This run uses the ASAP7 PDK with modified .lib files. The gates' delay, capacitance and power values were changed, so the results differ from those of the original ASAP7. The other PDK files (.lef, .gds, wire RC) are unchanged.

--- src/rtl/cfg_loader_pkg.sv ---
// Shared constants, state encoding and helpers for the UART-driven configuration RAM loader.
package cfg_loader_pkg;

  localparam logic [7:0] Header = 8'hAA;

  localparam logic [7:0] UnitNs = 8'd1;
  localparam logic [7:0] UnitUs = 8'd2;
  localparam logic [7:0] UnitMs = 8'd3;

  localparam logic [1:0] ErrNone = 2'd0;
  localparam logic [1:0] ErrChan = 2'd1;
  localparam logic [1:0] ErrUnit = 2'd2;
  localparam logic [1:0] ErrCsum = 2'd3;

  localparam int unsigned PayLen     = 7;
  localparam logic [2:0]  LastIdx    = 3'd6;
  localparam logic [2:0]  WrEnd      = 3'd7;
  localparam logic [2:0]  UnitDlyIdx = 3'd1;
  localparam logic [2:0]  UnitDurIdx = 3'd4;

  typedef enum logic [2:0] {
    StIdle,
    StChan,
    StPayload,
    StCsum,
    StWrite,
    StDone
  } state_e;

  function automatic logic unit_ok(logic [7:0] u);
    return (u >= UnitNs) && (u <= UnitMs);
  endfunction

  // Channel records are laid out downwards from top_base; wraps modulo 256.
  function automatic logic [7:0] chan_base(logic [7:0] ch, logic [7:0] top_base,
                                           logic [7:0] stride);
    return top_base - stride * (ch - 8'd1);
  endfunction

endpackage

--- src/rtl/cfg_frame_timer.sv ---
// Inter-byte timeout counter: expires after TIMEOUT consecutive enabled cycles without clear.
module cfg_frame_timer #(
  parameter logic [15:0] TIMEOUT = 16'd50000
) (
  input  logic clk_CFG,
  input  logic rst_n,
  input  logic enable,
  input  logic clear,
  output logic expired
);

  logic [15:0] cnt_q;
  logic        at_limit;

  assign at_limit = (cnt_q == TIMEOUT - 16'd1);
  assign expired  = enable && !clear && at_limit;

  always_ff @(posedge clk_CFG or negedge rst_n) begin
    if (!rst_n) begin
      cnt_q <= '0;
    end else if (!enable || clear) begin
      cnt_q <= '0;
    end else if (!at_limit) begin
      cnt_q <= cnt_q + 16'd1;
    end
  end

endmodule

--- src/rtl/cfg_loader.sv ---
// Receives framed channel records from a UART, verifies them and writes them into the
// configuration RAM only once the checksum has been accepted.
module cfg_loader
  import cfg_loader_pkg::*;
#(
  parameter int unsigned NUM_CH   = 16,
  parameter int unsigned STRIDE   = 7,
  parameter int unsigned TOP_BASE = 105,
  parameter logic [15:0] TIMEOUT  = 16'd50000
) (
  input  logic       clk_CFG,
  input  logic       rst_n,
  input  logic [7:0] rx_data,
  input  logic       rx_valid,
  output logic [7:0] w_addr,
  output logic [7:0] ram_data,
  output logic       write,
  output logic       busy,
  output logic       done,
  output logic       err,
  output logic [1:0] err_code
);

  state_e     state_q;
  logic [2:0] idx_q;
  logic [7:0] pay_q [PayLen];
  logic [7:0] csum_q;
  logic [7:0] base_q;
  logic       unit_bad_q;
  logic       frame_active;
  logic       timeout_hit;

  assign frame_active = (state_q == StChan) || (state_q == StPayload) || (state_q == StCsum);
  assign busy         = (state_q != StIdle);

  cfg_frame_timer #(
    .TIMEOUT(TIMEOUT)
  ) u_frame_timer (
    .clk_CFG(clk_CFG),
    .rst_n  (rst_n),
    .enable (frame_active),
    .clear  (rx_valid),
    .expired(timeout_hit)
  );

  always_ff @(posedge clk_CFG or negedge rst_n) begin
    if (!rst_n) begin
      state_q    <= StIdle;
      write      <= 1'b1;
      w_addr     <= '0;
      ram_data   <= '0;
      done       <= 1'b0;
      err        <= 1'b0;
      err_code   <= ErrNone;
      idx_q      <= '0;
      csum_q     <= '0;
      base_q     <= '0;
      unit_bad_q <= 1'b0;
      pay_q      <= '{default: '0};
    end else begin
      done <= 1'b0;
      err  <= 1'b0;
      case (state_q)
        StIdle: begin
          if (rx_valid && rx_data == Header) state_q <= StChan;
        end
        StChan: begin
          if (timeout_hit) begin
            state_q <= StIdle;
          end else if (rx_valid) begin
            if (rx_data == 8'd0 || {24'd0, rx_data} > NUM_CH) begin
              err      <= 1'b1;
              err_code <= ErrChan;
              state_q  <= StIdle;
            end else begin
              base_q     <= chan_base(rx_data, 8'(TOP_BASE), 8'(STRIDE));
              csum_q     <= rx_data;
              unit_bad_q <= 1'b0;
              idx_q      <= '0;
              state_q    <= StPayload;
            end
          end
        end
        StPayload: begin
          if (timeout_hit) begin
            idx_q   <= '0;
            state_q <= StIdle;
          end else if (rx_valid) begin
            // Header-valued bytes land here as ordinary payload; no resync mid-frame.
            pay_q[idx_q] <= rx_data;
            csum_q       <= csum_q ^ rx_data;
            if ((idx_q == UnitDlyIdx || idx_q == UnitDurIdx) && !unit_ok(rx_data)) begin
              unit_bad_q <= 1'b1;
            end
            if (idx_q == LastIdx) begin
              idx_q   <= '0;
              state_q <= StCsum;
            end else begin
              idx_q <= idx_q + 3'd1;
            end
          end
        end
        StCsum: begin
          if (timeout_hit) begin
            state_q <= StIdle;
          end else if (rx_valid) begin
            if (rx_data != csum_q) begin
              err      <= 1'b1;
              err_code <= ErrCsum;
              state_q  <= StIdle;
            end else if (unit_bad_q) begin
              err      <= 1'b1;
              err_code <= ErrUnit;
              state_q  <= StIdle;
            end else begin
              write    <= 1'b0;
              w_addr   <= base_q;
              ram_data <= pay_q[0];
              idx_q    <= 3'd1;
              state_q  <= StWrite;
            end
          end
        end
        StWrite: begin
          // No backpressure: a byte arriving now is lost and reported as an overrun.
          if (rx_valid) begin
            err      <= 1'b1;
            err_code <= ErrCsum;
          end
          if (idx_q == WrEnd) begin
            write   <= 1'b1;
            done    <= 1'b1;
            idx_q   <= '0;
            state_q <= StDone;
          end else begin
            write    <= 1'b0;
            w_addr   <= base_q + {5'd0, idx_q};
            ram_data <= pay_q[idx_q];
            idx_q    <= idx_q + 3'd1;
          end
        end
        StDone: begin
          if (rx_valid) begin
            err      <= 1'b1;
            err_code <= ErrCsum;
          end
          state_q <= StIdle;
        end
        default: state_q <= StIdle;
      endcase
    end
  end

endmodule

--- config.mk ---
export PLATFORM = asap7
export DESIGN_NAME = cfg_loader
export DESIGN_NICKNAME = d
export VERILOG_FILES = /design/src/rtl/cfg_loader_pkg.sv /design/src/rtl/cfg_frame_timer.sv /design/src/rtl/cfg_loader.sv
export SDC_FILE = /design/constraint.sdc
export NUM_CORES = 1
export LEC_CHECK = 0
export BC_NLDM_LIB_FILES = /design/modified/asap7sc7p5t_AO_RVT_FF_nldm_211120.lib /design/modified/asap7sc7p5t_INVBUF_RVT_FF_nldm_220122.lib /design/modified/asap7sc7p5t_OA_RVT_FF_nldm_211120.lib /design/modified/asap7sc7p5t_SIMPLE_RVT_FF_nldm_211120.lib /design/modified/asap7sc7p5t_SEQ_RVT_FF_nldm_220123.lib
export BUFFER_PORTS_ARGS = -buffer_cell BUFx2_ASAP7_75t_R
export CAP_MARGIN = 25
export CORE_UTILIZATION = 35
export CORNER = BC
export DETAILED_ROUTE_END_ITERATION = 6
export PLACE_DENSITY = 0.56
export SYNTH_ARGS = -nofsm -noshare
export SYNTH_HDL_FRONTEND = slang
export SYNTH_SLANG_ARGS = --single-unit
export TNS_END_PERCENT = 20
--- constraint.sdc ---
# times in ps, capacitances in fF
create_clock -name clk_CFG -period 670 [get_ports clk_CFG]
set_input_delay 0 -clock clk_CFG [delete_from_list [all_inputs] [get_ports clk_CFG]]
set_output_delay 0 -clock clk_CFG [all_outputs]
set_load 5 [all_outputs]
--- asap7_excerpts/config.mk ---
# From asap7/config.mk (excerpt)
# The design's config.mk overrides what is set with ?=.
export DONT_USE_CELLS          = *x1p*_ASAP7* *xp*_ASAP7*
export DONT_USE_CELLS          += SDF* ICG*
export IO_PLACER_H             ?= M4
export IO_PLACER_V             ?= M5
export PLACE_DENSITY ?= 0.60
export MIN_ROUTING_LAYER       ?= M2
export MIN_CLK_ROUTING_LAYER   ?= M4
export MAX_ROUTING_LAYER       ?= M7
--- asap7_excerpts/tech.lef ---
# From asap7/lef/asap7_tech_1x_201209.lef (excerpt)
LAYER M1
  TYPE ROUTING ;
  DIRECTION VERTICAL ;
  PITCH 0.036 ;
  WIDTH 0.018 ;
END M1
LAYER M2
  TYPE ROUTING ;
  DIRECTION HORIZONTAL ;
  WIDTH 0.018 ;
  PITCH 0.045 0.036 ;
END M2
LAYER M3
  TYPE ROUTING ;
  DIRECTION VERTICAL ;
  PITCH 0.036 ;
  WIDTH 0.018 ;
END M3
LAYER M4
  TYPE ROUTING ;
  DIRECTION HORIZONTAL ;
  PITCH 0.048 ;
  WIDTH 0.024 ;
END M4
LAYER M5
  TYPE ROUTING ;
  DIRECTION VERTICAL ;
  PITCH 0.048 ;
  WIDTH 0.024 ;
END M5
LAYER M6
  TYPE ROUTING ;
  DIRECTION HORIZONTAL ;
  PITCH 0.064 ;
  WIDTH 0.032 ;
END M6
LAYER M7
  TYPE ROUTING ;
  DIRECTION VERTICAL ;
  PITCH 0.064 ;
  WIDTH 0.032 ;
  TYPE ROUTING ;
  DIRECTION VERTICAL ;
END M7
# From asap7/lef/asap7sc7p5t_28_R_1x_220121a.lef (excerpt)
SITE asap7sc7p5t
  CLASS CORE ;
  SIZE 0.054 BY 0.270 ;
END asap7sc7p5t
--- asap7_excerpts/setRC.tcl ---
# From asap7/setRC.tcl (excerpt)
# kohm/um and fF/um, for estimates until the routed wires are extracted.
set_layer_rc -layer M2 -resistance 4.62311E-02 -capacitance 1.84542E-01
set_layer_rc -layer M3 -resistance 3.63251E-02 -capacitance 1.53955E-01
set_layer_rc -layer M4 -resistance 2.03083E-02 -capacitance 1.89434E-01
set_layer_rc -layer M5 -resistance 1.93005E-02 -capacitance 1.71593E-01
set_layer_rc -layer M6 -resistance 1.18619E-02 -capacitance 1.76146E-01
set_layer_rc -layer M7 -resistance 1.25311E-02 -capacitance 1.47030E-01
set_wire_rc -signal -resistance 3.23151E-02 -capacitance 1.73323E-01
set_wire_rc -clock -resistance 5.13971E-02 -capacitance 1.44549E-01
--- asap7_excerpts/modified/cells.lib ---
/* modified .lib: these are not the original PDK's values */
/* An excerpt, not the whole library; the values are the modified ones that the flow read. Cells:
   for some kinds of gate, the type with the most total area after synthesis of the first run. It
   also covers part of the worst setup path after layout of the first run. Delay tables are given
   for some arcs of that path, cut to the rows and columns near its slews and loads. Further tables
   are examples, with their first few index points only. Units and nominal conditions, the same in
   each file, are given once. Other cells, attributes and tables are omitted. */
/* /design/modified/asap7sc7p5t_AO_RVT_FF_nldm_211120.lib (modified) */
library (asap7sc7p5t_AO_RVT_FF_nldm_211120) {
  delay_model : table_lookup;
  capacitive_load_unit (1,ff);
  leakage_power_unit : "1pW";
  time_unit : "1ps";
  voltage_unit : "1V";
  nom_voltage : 0.77;
  lu_table_template (delay_template_7x7_x1) {
    variable_1 : input_net_transition;
    variable_2 : total_output_net_capacitance;
  }
  power_lut_template (power_template_7x7_x1) {
    variable_1 : input_transition_time;
    variable_2 : total_output_net_capacitance;
  }
  cell (AO21x1_ASAP7_75t_R) {
    area : 0.08748;
    leakage_power () {
      value : 54.13;
    }
    pin (Y) {
      direction : output;
      function : "(A1 * A2) + (B)";
      max_capacitance : 46.08;
      timing () {
        related_pin : "A1";
        timing_sense : positive_unate;
        timing_type : combinational;
        cell_rise (delay_template_7x7_x1) {
          index_1 ("5, 10, 20");
          index_2 ("0.72, 1.44");
          values ( \
            "18.4582, 21.8634", \
            "19.7725, 23.1833", \
            "21.9486, 25.4217" \
          );
        }
      }
      internal_power () {
        related_pin : "B";
        when : "(!A1 * !A2)";
        rise_power (power_template_7x7_x1) {
          index_1 ("5, 10, 20");
          index_2 ("0.72, 1.44, 2.88");
          values ( \
            "0.107124, 0.112164, 0.116534", \
            "0.101981, 0.106127, 0.110651", \
            "0.0989688, 0.102728, 0.107505" \
          );
        }
      }
    }
    pin (A1) {
      direction : input;
      capacitance : 0.638608;
    }
    pin (A2) {
      direction : input;
      capacitance : 0.653198;
    }
    pin (B) {
      direction : input;
      capacitance : 0.653497;
    }
  }
}
/* /design/modified/asap7sc7p5t_INVBUF_RVT_FF_nldm_220122.lib (modified) */
library (asap7sc7p5t_INVBUF_RVT_FF_nldm_211120) {
  lu_table_template (delay_template_7x7_x1) {
    variable_1 : input_net_transition;
    variable_2 : total_output_net_capacitance;
  }
  cell (BUFx2_ASAP7_75t_R) {
    area : 0.0729;
    leakage_power () {
      value : 35.6612;
    }
    pin (Y) {
      direction : output;
      function : "A";
      max_capacitance : 92.16;
      timing () {
        related_pin : "A";
        timing_sense : positive_unate;
        timing_type : combinational;
        cell_rise (delay_template_7x7_x1) {
          index_1 ("5, 10, 20");
          index_2 ("1.44, 2.88");
          values ( \
            "12.5763, 14.8429", \
            "14.0875, 16.3483", \
            "16.7655, 19.0122" \
          );
        }
      }
    }
    pin (A) {
      direction : input;
      capacitance : 0.559731;
    }
  }
  cell (INVx1_ASAP7_75t_R) {
    area : 0.04374;
    leakage_power () {
      value : 24.7883;
    }
    pin (Y) {
      direction : output;
      function : "!A";
      max_capacitance : 46.08;
      timing () {
        related_pin : "A";
        timing_sense : negative_unate;
        timing_type : combinational;
        cell_rise (delay_template_7x7_x1) {
          index_1 ("80, 160");
          index_2 ("5.76, 11.52");
          values ( \
            "41.6153, 60.2904", \
            "56.4586, 81.4028" \
          );
        }
      }
    }
    pin (A) {
      direction : input;
      capacitance : 0.690553;
    }
  }
}
/* /design/modified/asap7sc7p5t_OA_RVT_FF_nldm_211120.lib (modified) */
library (asap7sc7p5t_OA_RVT_FF_nldm_211120) {
  lu_table_template (delay_template_7x7_x1) {
    variable_1 : input_net_transition;
    variable_2 : total_output_net_capacitance;
  }
  cell (OA21x2_ASAP7_75t_R) {
    area : 0.10206;
    leakage_power () {
      value : 44.9893;
    }
    pin (Y) {
      direction : output;
      function : "(A1 * B) + (A2 * B)";
      max_capacitance : 92.16;
      timing () {
        related_pin : "A2";
        timing_sense : positive_unate;
        timing_type : combinational;
        cell_rise (delay_template_7x7_x1) {
          index_1 ("10, 20, 40");
          index_2 ("1.44, 2.88");
          values ( \
            "25.5526, 29.4627", \
            "29.751, 33.6508", \
            "35.4948, 39.4965" \
          );
        }
      }
    }
    pin (A1) {
      direction : input;
      capacitance : 0.69256;
    }
    pin (A2) {
      direction : input;
      capacitance : 0.726309;
    }
    pin (B) {
      direction : input;
      capacitance : 0.71268;
    }
  }
}
/* /design/modified/asap7sc7p5t_SIMPLE_RVT_FF_nldm_211120.lib (modified) */
library (asap7sc7p5t_SIMPLE_RVT_FF_nldm_250407) {
  lu_table_template (delay_template_7x7) {
    variable_1 : input_net_transition;
    variable_2 : total_output_net_capacitance;
  }
  power_lut_template (power_template_7x7) {
    variable_1 : input_transition_time;
    variable_2 : total_output_net_capacitance;
  }
  cell (AND3x1_ASAP7_75t_R) {
    area : 0.08748;
    cell_leakage_power : 43.2031;
    leakage_power () {
      value : 43.2031;
    }
    pin (Y) {
      direction : output;
      function : "(A * B * C)";
      max_capacitance : 46.08;
    }
    pin (A) {
      direction : input;
      capacitance : 0.646789;
    }
    pin (B) {
      direction : input;
      capacitance : 0.606323;
    }
    pin (C) {
      direction : input;
      capacitance : 0.638963;
    }
  }
  cell (AND5x1_ASAP7_75t_R) {
    area : 0.11664;
    pin (Y) {
      direction : output;
      function : "(A * B * C * D * E)";
      max_capacitance : 368.64;
      timing () {
        related_pin : "C";
        timing_sense : positive_unate;
        timing_type : combinational;
        cell_rise (delay_template_7x7) {
          index_1 ("80, 160");
          index_2 ("5.76, 11.52, 23.04, 46.08");
          values ( \
            "63.8309, 83.9278, 121.963, 196.892", \
            "71.2757, 91.3954, 129.581, 204.916" \
          );
        }
      }
    }
    pin (A) {
      direction : input;
      capacitance : 0.560123;
    }
    pin (B) {
      direction : input;
      capacitance : 0.515829;
    }
    pin (C) {
      direction : input;
      capacitance : 0.51443;
    }
    pin (D) {
      direction : input;
      capacitance : 0.514111;
    }
    pin (E) {
      direction : input;
      capacitance : 0.554801;
    }
  }
  cell (FAx1_ASAP7_75t_R) {
    area : 0.20412;
    cell_leakage_power : 95.9838;
    leakage_power () {
      value : 95.9838;
    }
    pin (CON) {
      direction : output;
      function : "(!A * !B) + (!A * !CI) + (!B * !CI)";
      max_capacitance : 46.08;
      timing () {
        related_pin : "A";
        timing_sense : negative_unate;
        timing_type : combinational;
        cell_rise (delay_template_7x7) {
          index_1 ("5, 10, 20");
          index_2 ("0.72, 1.44");
          values ( \
            "19.2432, 24.4216", \
            "21.0985, 26.2944", \
            "24.4926, 29.6882" \
          );
        }
      }
    }
    pin (SN) {
      direction : output;
      function : "(A * B * !CI) + (A * !B * CI) + (!A * B * CI) + (!A * !B * !CI)";
      max_capacitance : 46.08;
    }
    pin (A) {
      direction : input;
      capacitance : 1.53246;
    }
    pin (B) {
      direction : input;
      capacitance : 1.68148;
    }
    pin (CI) {
      direction : input;
      capacitance : 1.23847;
    }
  }
  cell (NAND2x1_ASAP7_75t_R) {
    area : 0.08748;
    cell_leakage_power : 54.0369;
    leakage_power () {
      value : 54.0369;
    }
    pin (Y) {
      direction : output;
      function : "(!A) + (!B)";
      max_capacitance : 46.08;
      timing () {
        related_pin : "A";
        timing_sense : negative_unate;
        timing_type : combinational;
        cell_rise (delay_template_7x7) {
          index_1 ("5, 10, 20");
          index_2 ("0.72, 1.44, 2.88");
          values ( \
            "6.97945, 8.78148, 12.2844", \
            "8.45458, 10.2674, 13.7941", \
            "11.0649, 13.2218, 16.8876" \
          );
        }
      }
      internal_power () {
        related_pin : "B";
        rise_power (power_template_7x7) {
          index_1 ("5, 10, 20");
          index_2 ("0.72, 1.44, 2.88");
          values ( \
            "0.248632, 0.271836, 0.293066", \
            "0.226767, 0.246899, 0.270314", \
            "0.219037, 0.231081, 0.247237" \
          );
        }
      }
    }
    pin (A) {
      direction : input;
      capacitance : 0.884764;
    }
    pin (B) {
      direction : input;
      capacitance : 0.886051;
    }
  }
  cell (NOR2x1_ASAP7_75t_R) {
    area : 0.08748;
    cell_leakage_power : 20.1841;
    leakage_power () {
      value : 20.1841;
    }
    pin (Y) {
      direction : output;
      function : "(!A * !B)";
      max_capacitance : 46.08;
      timing () {
        related_pin : "A";
        timing_sense : negative_unate;
        timing_type : combinational;
        cell_rise (delay_template_7x7) {
          index_1 ("5, 10");
          index_2 ("0.72, 1.44");
          values ( \
            "10.5026, 13.4267", \
            "12.3891, 15.4065" \
          );
        }
      }
    }
    pin (A) {
      direction : input;
      capacitance : 0.806186;
    }
    pin (B) {
      direction : input;
      capacitance : 0.817101;
    }
  }
  cell (OR3x1_ASAP7_75t_R) {
    area : 0.08748;
    cell_leakage_power : 27.6665;
    leakage_power () {
      value : 27.6665;
    }
    pin (Y) {
      direction : output;
      function : "(A) + (B) + (C)";
      max_capacitance : 46.08;
      timing () {
        related_pin : "A";
        timing_sense : positive_unate;
        timing_type : combinational;
        cell_rise (delay_template_7x7) {
          index_1 ("5, 10, 20");
          index_2 ("0.72, 1.44");
          values ( \
            "10.0854, 12.1868", \
            "11.5061, 13.6102", \
            "13.4467, 15.5811" \
          );
        }
      }
    }
    pin (A) {
      direction : input;
      capacitance : 0.490271;
    }
    pin (B) {
      direction : input;
      capacitance : 0.45989;
    }
    pin (C) {
      direction : input;
      capacitance : 0.484701;
    }
  }
  cell (TIEHIx1_ASAP7_75t_R) {
    area : 0.04374;
    cell_leakage_power : 0.579447;
    leakage_power () {
      value : 0.579447;
    }
    pin (H) {
      direction : output;
      function : "1";
    }
  }
  cell (XOR2x2_ASAP7_75t_R) {
    area : 0.16038;
    cell_leakage_power : 67.8196;
    leakage_power () {
      value : 67.8196;
    }
    pin (Y) {
      direction : output;
      function : "(A * !B) + (!A * B)";
      max_capacitance : 92.16;
      timing () {
        related_pin : "A";
        timing_sense : non_unate;
        timing_type : combinational;
        cell_rise (delay_template_7x7) {
          index_1 ("5, 10");
          index_2 ("1.44, 2.88, 5.76");
          values ( \
            "29.1039, 32.3611, 37.9059", \
            "30.9526, 34.2151, 39.7587" \
          );
        }
      }
    }
    pin (A) {
      direction : input;
      capacitance : 1.07549;
    }
    pin (B) {
      direction : input;
      capacitance : 1.16828;
    }
  }
}
/* /design/modified/asap7sc7p5t_SEQ_RVT_FF_nldm_220123.lib (modified) */
library (asap7sc7p5t_SEQ_RVT_FF_nldm_220123) {
  lu_table_template (delay_template_7x7) {
    variable_1 : input_net_transition;
    variable_2 : total_output_net_capacitance;
  }
  power_lut_template (passive_power_template_7x1) {
    variable_1 : input_transition_time;
  }
  cell (DFFASRHQNx1_ASAP7_75t_R) {
    area : 0.37908;
    leakage_power () {
      value : 91.5221;
    }
    pin (QN) {
      direction : output;
      function : "IQN";
      max_capacitance : 46.08;
      timing () {
        related_pin : "CLK";
        timing_sense : non_unate;
        timing_type : rising_edge;
        cell_fall (delay_template_7x7) {
          index_1 ("10, 20");
          index_2 ("11.52, 23.04");
          values ( \
            "110.925, 152.765", \
            "115.156, 156.989" \
          );
        }
      }
    }
    pin (CLK) {
      direction : input;
      capacitance : 0.523278;
      internal_power () {
        when : "(!D * !RESETN * !SETN * !QN)";
        rise_power (passive_power_template_7x1) {
          index_1 ("5, 10, 20");
          values ( \
            "0.418125, 0.412075, 0.406215" \
          );
        }
      }
    }
    pin (D) {
      direction : input;
      capacitance : 0.648366;
    }
    pin (RESETN) {
      direction : input;
      capacitance : 0.835025;
    }
    pin (SETN) {
      direction : input;
      capacitance : 1.21104;
    }
    ff (IQN,IQNN) {
      clear : "!SETN";
      clocked_on : "CLK";
      next_state : "!D";
      preset : "!RESETN";
    }
  }
}
Results with the modified .lib:
; Cells and area after synthesis of the first run, for the excerpt's cell types
[synth_cell_usage]
columns = lib_cell, count, area_um2
row1 = DFFASRHQNx1, 116, 43.973
row2 = AO21x1, 87, 7.611
row3 = NAND2x1, 71, 6.211
row4 = NOR2x1, 52, 4.549
row5 = OA21x2, 42, 4.287
row6 = BUFx2, 52, 3.791
row7 = OR3x1, 43, 3.762
row8 = AND3x1, 33, 2.887
row9 = INVx1, 66, 2.887
row10 = XOR2x2, 16, 2.566
row11 = FAx1, 4, 0.816
row12 = AND5x1, 3, 0.350
row13 = TIEHIx1, 1, 0.044
row14 = types not in the excerpt (26), 168, 19.391
row15 = all cells, 754, 103.124

; Worst setup path after layout of the first run, arc by arc
; With extracted wires. A load is pins plus wire; the timer also models wire resistance, so a delay can differ from the table's value at that load.
[layout_launch]
path_type = flip-flop to flip-flop
launch_clk_at_ps = 59.9
[layout_arcs]
columns = lib_cell, pins, edge_in_out, input_wire_delay_ps, in_slew_ps, fanout, output_load_fF, arc_delay_ps
row1 = DFFASRHQNx1, CLK -> QN, rise -> fall, 0.0, 11.2, 16, 15.57, 123.4
row2 = INVx1, A -> Y, fall -> rise, 4.8, 139.9, 12, 10.22, 70.0
row3 = AND5x1, C -> Y, rise -> rise, 1.5, 97.7, 17, 15.47, 95.7
row4 = OA211x2, A2 -> Y, rise -> rise, 1.2, 129.5, 1, 0.82, 54.7
row5 = OA21x2, A2 -> Y, rise -> rise, 0.1, 17.2, 1, 0.72, 26.6
[layout_capture]
arrival_ps = 437.9
t_required_ps = 708.8
path_slack_ps = 270.9

Results with the modified .lib:
==> flow_metrics.env, run 1 <==
export IMPL_status="finished, violations left"
export IMPL_violations="hold timing"
export IMPL_start_util=0.354
export IMPL_port_buffers=32
export IMPL_power_mw=1.42
export IMPL_cts_htree_levels=4
export IMPL_die_height_um=19.2
export IMPL_vias=7240
export IMPL_synth_top_area_share=0.426
export IMPL_power_density_nw_per_um2=12100
export IMPL_synth_async_reset_ratio=1.00
export IMPL_multi_input_area_um2=51.7
export IMPL_insertion_delay_ps=61
export IMPL_drt_wirelength_per_cell_um=2.18
export IMPL_rsz0062_at_grt="false"
export IMPL_die_area_um2=367
export IMPL_overflow=0
export IMPL_nets=904
export IMPL_via_per_inst=7.04
export IMPL_min_period_over_period=0.596
export IMPL_tightest_slew_ps=180
export IMPL_end_kind="register"
export IMPL_wirelength_um=2250
export IMPL_synth_cell_types=39
export IMPL_gp_congestion=0.565
export IMPL_drt_initial_drc_count=211
export IMPL_finalHoldViolations=2
export IMPL_slowest_delay_ps=123
export IMPL_cts_sinks=116
export IMPL_ant_nets=0
export IMPL_antenna_cells=0
export IMPL_grt_max_degree=44
export IMPL_drive_gt1_frac=0.276
export IMPL_numCtsBuffers=17
export IMPL_ys_ff_latch=116
export IMPL_synth_area_per_cell_um2=0.137
export IMPL_peakVddDrop_mv=2.82
export IMPL_seq_area_frac_synth=0.426
export IMPL_yosysTopAreaCell="DFFASRHQNx1"
export IMPL_critPathLaunchType="register"
export IMPL_io_pins=33
export IMPL_max_clock_freq_mhz=2510
export IMPL_grt_usage=0.0755
export IMPL_path_cells="INVx1 > AND5x1 > OA211x2 > OA21x2"
export IMPL_critPathSlowestCell="DFFASRHQNx1"
export IMPL_clk_pin_slew_ps=11
export IMPL_drc=0
export IMPL_post_cts_setup_buffer_count=0
export IMPL_grt_pass1_vias=6291
export IMPL_num_rows=63
export IMPL_ys_flop_type="DFFASRHQNx1"
export IMPL_synth_area_um2=103
export IMPL_fillers=1481
export IMPL_cts_hold_buf=23
export IMPL_chipWidth_um=19.2
export IMPL_finalSetupTns_ps=0
export IMPL_fin_crit_ps=399
export IMPL_firstDrtPassIters=2
export IMPL_syn_instance_count=754
export IMPL_synthToLayoutAreaGrowth_pct=13.0
export IMPL_fin_ws_ps=271
export IMPL_cts_tree="done"
export IMPL_ys_top_cells_by_count="116 x DFFASRHQNx1, 87 x AO21x1, 71 x NAND2x1"
export IMPL_max_cap_viol_count=0
export IMPL_hpwlAfterDp_um=1500
export IMPL_power_leakage_nw=33.3
export IMPL_clk_path_buf_depth=2
export IMPL_hold_class="primary input to asynchronous set/reset pin"
export IMPL_grt_busiest_layer="M2"
export IMPL_slew_violations=0
export IMPL_crit_arrival_ps=438
export IMPL_cp_required_ps=709
export IMPL_fin_worst_skew_ps=3.72
export IMPL_cp_num_buf_inv=1
export IMPL_relSlewSlack=0.439
export IMPL_root_buffer="BUFx4"
export IMPL_post_cts_resized=0
export IMPL_cp_top_family="flip-flops"
export IMPL_gr_usage_m4=0.0195
export IMPL_core_area_um2=291
export IMPL_grtUsagem3=0.141
export IMPL_synthTopCellsByArea="DFFASRHQNx1 43%, AO21x1 7.4%, NAND2x1 6.0%"
export IMPL_path_class="register to register"
export IMPL_yosysMostFrequentCell="DFFASRHQNx1"
export IMPL_hold_ws_ps=-0.937
export IMPL_regArea_um2=44.0
export IMPL_grt_pass1_wl_um=3440
export IMPL_setup_violations=0
export IMPL_dp_slack_ps=245
export IMPL_synth_warnings=1
export IMPL_use_m2=0.191
export IMPL_crit_fanout=17
[per-stage QoR]
| stage | util | cells | cell area, um^2 |
|---|---|---|---|
| after floorplan | - | 869 | 108 |
| after global placement | 0.378 | 972 | 110 |
| after detailed placement | 0.379 | 973 | 110 |
| after CTS | 0.400 | 1028 | 117 |
| after global routing | 0.400 | 1028 | 117 |
| final | 0.400 | 1028 | 117 |
[metal layers]
| layer | vias up | wire [um] |
|---|---|---|
| M1 | 2699 | - |
| M2 | 4187 | 992 |
| M3 | 316 | 1060 |
| M4 | 38 | 160 |
| M5 | 0 | 38 |
| M6 | 0 | 0 |
| M7 | - | 0 |
[registers in the layout, indices dropped and copies added, names as in the netlist]
register and flops:
u_frame_timer.cnt_q 16, err 1, w_addr 8, done 1
base_q 8, err_code 2, write 1, pay_q 56
csum_q 8, idx_q 3, ram_data 8, state_q 3
unit_bad_q 1
[report_power, final]
group | switching, mW | leakage (nW) | total, mW | internal, mW
clock | 0.122 | 1.92 | 0.322 | 0.200
sequential | 0.0726 | 6.63 | 0.536 | 0.464
combinational | 0.255 | 24.7 | 0.557 | 0.302
[worst min-delay path: stages]
cell,delay [ps]
BUFx2,10
BUFx2,11
BUFx2,11
BUFx3,10
BUFx2,11
BUFx2,48
[logic make-up after synthesis]
| kind of cell | Yosys count | synth area share |
|---|---|---|
| AND/OR/NAND/NOR | 278 | 0.246 |
| AO/OA/AOI/OAI | 200 | 0.200 |
| buffers and inverters | 124 | 0.0715 |
| flip-flops | 116 | 0.426 |
| XOR/XNOR | 29 | 0.0452 |
| adder cells (fa/ha/maj) | 6 | 0.0105 |
| other | 1 | 0.000424 |
[final cells by class]
class	count	area share
sequential	116	0.377
timing repair buffer	59	0.0395
clock inverter	13	0.00863
multi-input combinational	513	0.444
inverter	66	0.0248
tap	126	0.0315
clock buffer	19	0.0309
tie	116	0.0435
[cells in the final DEF, fill, tap and decap left out, types with 2 or more instances in the layout]
cell type / synthesis / layout
BUFx4f: 0 / 2
NAND3x1: 3 / 3
INVx4: 0 / 6
TIEHIx1: 1 / 116
XNOR2x2: 12 / 12
OA211x2: 32 / 32
INVx2: 0 / 2
BUFx3: 3 / 4
BUFx10: 0 / 16
DFFASRHQNx1: 116 / 116
OA21x2: 42 / 42
AO32x1: 9 / 9
NAND2x1: 71 / 71
AND4x1: 8 / 8
AND2x2: 31 / 31
FAx1: 4 / 4
XOR2x2: 16 / 16
INVx1: 66 / 66
AND5x1: 3 / 3
AO21x1: 87 / 87
OR2x2: 17 / 17
BUFx2: 52 / 54
OAI21x1: 11 / 11
AND3x1: 33 / 33
NOR2x1: 52 / 52
AOI22x1: 3 / 3
AOI21x1: 10 / 10
OR4x1: 7 / 7
MAJx2: 2 / 2
OR5x1: 6 / 6
OR3x1: 43 / 43
INVx3: 0 / 5
[final timing paths]
| kind | start | endpoint | slack, ps | cells after the start |
|---|---|---|---|---|
| hold / removal | rst_n | u_frame_timer.cnt_q[5] | -0.9 | 6 |
| setup / recovery | idx_q[2] | unit_bad_q | 271 | 4 |
| setup reg to reg | idx_q[2] | unit_bad_q | 271 | 4 |
| hold reg to reg | ram_data[2] | ram_data[2] | 62 | 1 |
| max in group asynchronous | rst_n | csum_q[5] | 534 | 8 |
| min in group clk_CFG | rx_data[4] | csum_q[4] | 5 | 3 |
Note: power is estimated with default switching activity, not from simulation.
==> run 2, diff against run 1 <==
--- a/config.mk
+++ b/config.mk
@@ -11,7 +11,7 @@
 export CORE_UTILIZATION = 35
 export CORNER = BC
 export DETAILED_ROUTE_END_ITERATION = 6
-export PLACE_DENSITY = 0.56
+export PLACE_DENSITY = 0.58
 export SYNTH_ARGS = -nofsm -noshare
 export SYNTH_HDL_FRONTEND = slang
 export SYNTH_SLANG_ARGS = --single-unit
==> constraint.sdc (replaced) <==
# times in ps, capacitances in fF
create_clock -name clk_CFG -period 320 [get_ports clk_CFG]
set_input_delay 0 -clock clk_CFG [delete_from_list [all_inputs] [get_ports clk_CFG]]
set_output_delay 0 -clock clk_CFG [all_outputs]
set_load 5 [all_outputs]
Results with the modified .lib:
==> run 2 against run 1 <==
Flip-flop and latch count stayed put. Die area stayed put. Highest routed layer unchanged. Largest cell class unchanged. The run ends with setup timing unresolved. Combinational power rose by 130%.
==> flow_metrics.env, run 2 (synthesized netlist as in run 1, its figures left out) <==
export IMPL_design_area_um2=124
export IMPL_max_clock_freq_mhz=3070
export IMPL_drive_gt1_frac=0.339
export IMPL_num_rows=63
export IMPL_fin_worst_skew_ps=4.72
export IMPL_nets=985
export IMPL_synthToLayoutAreaGrowth_pct=20.3
export IMPL_dpl_cell_count=1051
export IMPL_io_pins=33
export IMPL_path_class="register to register"
export IMPL_place_area_um2=118
export IMPL_drt_initial_drc_count=198
export IMPL_insertion_delay_ps=62
export IMPL_grt_usage=0.0771
export IMPL_clk_pin_slew_ps=12
export IMPL_grt_pass1_wl_um=3550
export IMPL_regArea_um2=44.0
export IMPL_overflow=0
export IMPL_fillers=1492
export IMPL_grt_max_degree=52
export IMPL_root_buffer="BUFx4"
export IMPL_power_frac_seq=0.358
export IMPL_hold_class="primary input to register"
export IMPL_slew_violations=0
export IMPL_rsz0062_at_grt="true"
export IMPL_crit_end="w_addr[6]"
export IMPL_power_switching_mw=0.947
export IMPL_chipWidth_um=19.2
export IMPL_via_per_inst=6.86
export IMPL_postLayoutCoreUtil=0.426
export IMPL_wirelength_um=2290
export IMPL_drc=0
export IMPL_cts_htree_levels=4
export IMPL_fin_ws_ps=-5.62
export IMPL_hpwlAfterDp_um=1600
export IMPL_route_m3_wl_um=1100
export IMPL_max_cap_viol_count=0
export IMPL_power_density_nw_per_um2=24700
export IMPL_tightest_slew_ps=104
export IMPL_die_height_um=19.2
export IMPL_grtUsagem3=0.149
export IMPL_core_area_um2=291
export IMPL_antenna_cells=0
export IMPL_final_cell_mix="116 x DFFASRHQNx1, 116 x TIEHIx1, 87 x AO21x1"
export IMPL_timing_rr_start="csum_q[7]"
export IMPL_r2r_slack_ps=-6
export IMPL_power_leakage_nw=36.9
export IMPL_status="finished, violations left"
export IMPL_reg_largest_list="pay_q (56), u_frame_timer.cnt_q (16)"
export IMPL_crit_fanout=7
export IMPL_largest_reg_flops=56
export IMPL_pwr_share_comb=0.424
export IMPL_port_buffers=32
export IMPL_violations="setup timing"
export IMPL_start_util=0.354
export IMPL_peakVddDrop_mv=5.88
export IMPL_reg2reg_to="w_addr[6]"
export IMPL_multi_input_area_um2=52.0
export IMPL_setup_violations=6
export IMPL_power_mw=3.07
export IMPL_critPathLaunchType="register"
export IMPL_clk_path_buf_depth=2
export IMPL_switching_share=0.309
export IMPL_gp_congestion=0.547
export IMPL_reg2regPathDepth=8
export IMPL_ant_nets=0
export IMPL_largest_register="pay_q"
export IMPL_use_m2=0.193
export IMPL_cp_required_ps=357
export IMPL_grt_busiest_layer="M2"
export IMPL_clkPwrFrac=0.218
export IMPL_cts_sinks=116
export IMPL_wl_m4_um=155
export IMPL_setup_worst_path_start="csum_q[7]"
export IMPL_gr_usage_m4=0.0181
export IMPL_vias=7607
export IMPL_finalHoldViolations=0
export IMPL_end_kind="register"
export IMPL_fin_cells=1109
export IMPL_finalSetupTns_ps=-17.3
export IMPL_cellInternalPower_mw=2.12
export IMPL_wl_m2_um=997
export IMPL_numCtsBuffers=17
export IMPL_grt_pass1_vias=6749
export IMPL_firstDrtPassIters=3
export IMPL_min_period_over_period=1.02
export IMPL_fin_crit_ps=326
export IMPL_die_area_um2=367
export IMPL_relSlewSlack=0.674
export IMPL_cts_tree="done"
export IMPL_crit_arrival_ps=363
export IMPL_drt_wirelength_per_cell_um=2.06
run 2: cell types whose count changed in the layout (fill, tap and decap cells not counted), moves of 2 or more:
cell	before	now
BUFx2	54	57
INVx4	6	0
BUFx6f	0	7
INVx3	5	7
BUFx3	4	77
INVx2	2	4
run 2: layer usage:
layer  part of all wire  vias up
M1                    -     2866
M2                 0.44     4354
M3                 0.48      350
M4                0.068       37
M5                0.016        0
M6                    0        0
M7                    0        -
run 2: worst min-delay path by stage:
stage / from / end / slack (ps) / cells after the start
3_5_place_dp: rst_n / u_frame_timer.cnt_q[12] / -7 / 1
4_1_cts: rx_data[2] / pay_q[50] / 0.7 / 4
5_1_grt: rx_data[1] / base_q[1] / 3 / 5
3_3_place_gp: rst_n / u_frame_timer.cnt_q[12] / 12 / 1
6_report: rx_data[1] / base_q[1] / 5 / 5
2_1_floorplan: rst_n / write / -39 / 0
run 2: power groups by stage:
stage,logic (mW),registers [mW],clock network (mW)
floorplan,1.08,1.10,0
global placement,1.28,1.11,0
detailed placement,1.29,1.11,0
CTS,1.30,1.10,0.674
global route,1.35,1.11,0.695
finish,1.30,1.10,0.669
run 2: layout make-up:
cell class | instances | area share
repair buffers | 139 | 0.0968
well taps | 126 | 0.0296
clock inverters | 10 | 0.00552
multi-input cells | 514 | 0.419
inverters | 66 | 0.0234
tie cells | 116 | 0.0409
flip-flops and latches | 116 | 0.354
clock buffers | 22 | 0.0308
run 2: per-stage QoR:
step	hold slack (ps)	setup slack [ps]
2_1_floorplan	-38.9	-50.1
3_3_place_gp	11.6	-36.2
3_5_place_dp	-7.26	-39.0
4_1_cts	0.712	-0.399
5_1_grt	2.55	-8.73
6_report	4.80	-5.62
run 2: worst max-delay path, cell delays in order, from the launching register on:
cell,delay [ps]
DFFASRHQNx1,67
XOR2x2,37
AND4x1,30
AND5x2,34
AND4x2,39
OA21x2,34
BUFx6f,16
AND3x1,22
AO21x1,20
run 2: what timing repair did:
| action | CTS | global route |
|---|---|---|
| endpoints found under the hold margin | 176 | 1 |
| gates cloned | 1 | 0 |
| setup buffers | 2 | 0 |
| pin swaps | 3 | 4 |
| gates resized for setup | 0 | 1 |
| hold buffers | 22 | 1 |
| endpoints found under the setup margin | 16 | 12 |
==> run 3, diff against run 2 <==
--- a/config.mk
+++ b/config.mk
@@ -8,10 +8,13 @@
 export BC_NLDM_LIB_FILES = /design/modified/asap7sc7p5t_AO_RVT_FF_nldm_211120.lib /design/modified/asap7sc7p5t_INVBUF_RVT_FF_nldm_220122.lib /design/modified/asap7sc7p5t_OA_RVT_FF_nldm_211120.lib /design/modified/asap7sc7p5t_SIMPLE_RVT_FF_nldm_211120.lib /design/modified/asap7sc7p5t_SEQ_RVT_FF_nldm_220123.lib
 export BUFFER_PORTS_ARGS = -buffer_cell BUFx2_ASAP7_75t_R
 export CAP_MARGIN = 25
+export CELL_PAD_IN_SITES_DETAIL_PLACEMENT = 0
+export CELL_PAD_IN_SITES_GLOBAL_PLACEMENT = 1
 export CORE_UTILIZATION = 35
 export CORNER = BC
 export DETAILED_ROUTE_END_ITERATION = 6
-export PLACE_DENSITY = 0.58
+export PLACE_DENSITY = 0.67
+export REMOVE_ABC_BUFFERS = 1
 export SYNTH_ARGS = -nofsm -noshare
 export SYNTH_HDL_FRONTEND = slang
 export SYNTH_SLANG_ARGS = --single-unit
Results with the modified .lib:
==> run 3 against run 2 <==
The run still ends with setup timing unresolved. Critical path type unchanged. Maximum frequency fell by 1.9%. Highest routed layer unchanged. Worst setup slack worse by 6.2 ps. Worst hold slack got worse by 1.4 ps. Wire length up 4.4%. Clock skew fell by 0.19 ps. Register-to-register slack lost 6 ps. Critical endpoint is now ram_data[0].
==> flow_metrics.env, run 3 (synthesized netlist as in run 1, its figures left out) <==
export IMPL_firstDrtPassIters=4
export IMPL_drive_gt1_frac=0.342
export IMPL_r2r_slack_ps=-12
export IMPL_slew_violations=0
export IMPL_setup_violations=16
export IMPL_port_buffers=32
export IMPL_cp_required_ps=357
export IMPL_drt_wirelength_per_cell_um=2.14
export IMPL_finalHoldViolations=0
export IMPL_setup_worst_path_start="u_frame_timer.cnt_q[1]"
export IMPL_violations="setup timing"
export IMPL_grt_max_degree=59
export IMPL_path_class="register to register"
export IMPL_io_pins=33
export IMPL_power_density_nw_per_um2=24700
export IMPL_grt_usage=0.0807
export IMPL_reg_largest_list="pay_q (56), u_frame_timer.cnt_q (16)"
export IMPL_cts_tree="done"
export IMPL_clk_path_buf_depth=2
export IMPL_fin_ws_ps=-11.9
export IMPL_vias=7613
export IMPL_rsz0062_at_grt="true"
export IMPL_die_area_um2=367
export IMPL_relSlewSlack=0.388
export IMPL_numCtsBuffers=17
export IMPL_postLayoutCoreUtil=0.431
export IMPL_min_period_over_period=1.04
export IMPL_drc=0
export IMPL_insertion_delay_ps=61
export IMPL_synthToLayoutAreaGrowth_pct=21.7
export IMPL_hp_start="rx_data[3]"
export IMPL_chipWidth_um=19.2
export IMPL_cts_sinks=116
export IMPL_critPathLaunchType="register"
export IMPL_overflow=0
export IMPL_core_area_um2=291
export IMPL_hold_class="primary input to register"
export IMPL_hpwlAfterDp_um=1650
export IMPL_cts_htree_levels=4
export IMPL_place_area_um2=118
export IMPL_end_kind="register"
export IMPL_design_area_um2=125
export IMPL_num_rows=63
export IMPL_crit_fanout=5
export IMPL_drt_initial_drc_count=220
export IMPL_status="finished, violations left"
export IMPL_via_per_inst=6.82
export IMPL_start_util=0.354
export IMPL_timing_rr_start="u_frame_timer.cnt_q[1]"
export IMPL_fin_crit_ps=332
export IMPL_fin_worst_skew_ps=4.53
export IMPL_final_cell_mix="116 x DFFASRHQNx1, 116 x TIEHIx1, 87 x AO21x1"
export IMPL_gp_congestion=0.576
export IMPL_max_cap_viol_count=0
export IMPL_crit_arrival_ps=369
export IMPL_largest_register="pay_q"
export IMPL_power_leakage_nw=37.4
export IMPL_clk_pin_slew_ps=13
export IMPL_ant_nets=0
export IMPL_antenna_cells=0
export IMPL_grt_pass1_wl_um=3690
export IMPL_peakVddDrop_mv=7.39
export IMPL_root_buffer="BUFx4"
export IMPL_die_height_um=19.2
export IMPL_grt_pass1_vias=6834
export IMPL_nets=993
export IMPL_max_clock_freq_mhz=3010
export IMPL_wirelength_um=2390
export IMPL_largest_reg_flops=56
export IMPL_tightest_slew_ps=196
export IMPL_post_cts_setup_buffer_count=0
-- run 3: power breakdown --
part	switching (mW)	internal [mW]
Sequential	0.125	0.971
Combinational	0.581	0.720
Clock	0.289	0.413
Total	0.995	2.10
-- run 3: layer usage --
metal,global-route usage,wire length [um],vias up
M7,0,0,-
M6,0,0,0
M5,0.0177,37,0
M4,0.0186,158,36
M3,0.163,1190,325
M2,0.194,1000,4372
M1,-,-,2880
-- run 3: final timing paths --
| path | to | depth (start not counted) |
|---|---|---|
| setup / recovery | ram_data[0] | 7 |
| hold / removal | pay_q[19] | 5 |
| setup reg to reg | ram_data[0] | 7 |
| hold reg to reg | ram_data[5] | 1 |
| max in group asynchronous | write | 7 |
| min in group asynchronous | idx_q[0] | 8 |
-- run 3: what timing repair did --
| action | in CTS | in global routing |
|---|---|---|
| resized for setup | 1 | 1 |
| gates cloned | 1 | 0 |
| pin swaps | 0 | 1 |
| setup endpoints to repair | 16 | 17 |
| hold endpoints to repair | 126 | 7 |
| hold buffers | 24 | 1 |
-- run 3: cell type report --
type / count / area (um^2)
clock buffer: 17 / 3.37
clock inverter: 15 / 2.13
fill: 1548 / 166
inverter: 66 / 2.90
multi-input combinational: 514 / 51.8
sequential: 116 / 44.0
tap: 126 / 3.67
tie: 116 / 5.07
timing repair buffer: 147 / 12.5
-- run 3: metrics by stage --
| step | hold WS [ps] | cells | TNS (ps) | power (mW) | setup slack [ps] |
|---|---|---|---|---|---|
| 2_1_floorplan | -38.9 | 811 | -3317 | 2.11 | -151 |
| 3_3_place_gp | 13.6 | 1059 | -203 | 2.39 | -29.3 |
| 3_5_place_dp | 14.3 | 1059 | -250 | 2.40 | -31.7 |
| 4_1_cts | 0.957 | 1116 | -134 | 3.11 | -13.4 |
| 5_1_grt | 0.988 | 1117 | -228 | 3.19 | -19.2 |
| 6_report | 3.42 | 1117 | -136 | 3.10 | -11.9 |
-- run 3: worst max-delay path: stages, from the launching register on --
cell	delay [ps]
DFFASRHQNx1	67
OR4x1	33
OR5x1	33
OR5x1	37
AND4x2	25
OA21x2	40
OA211x2	53
AOI21x1	17
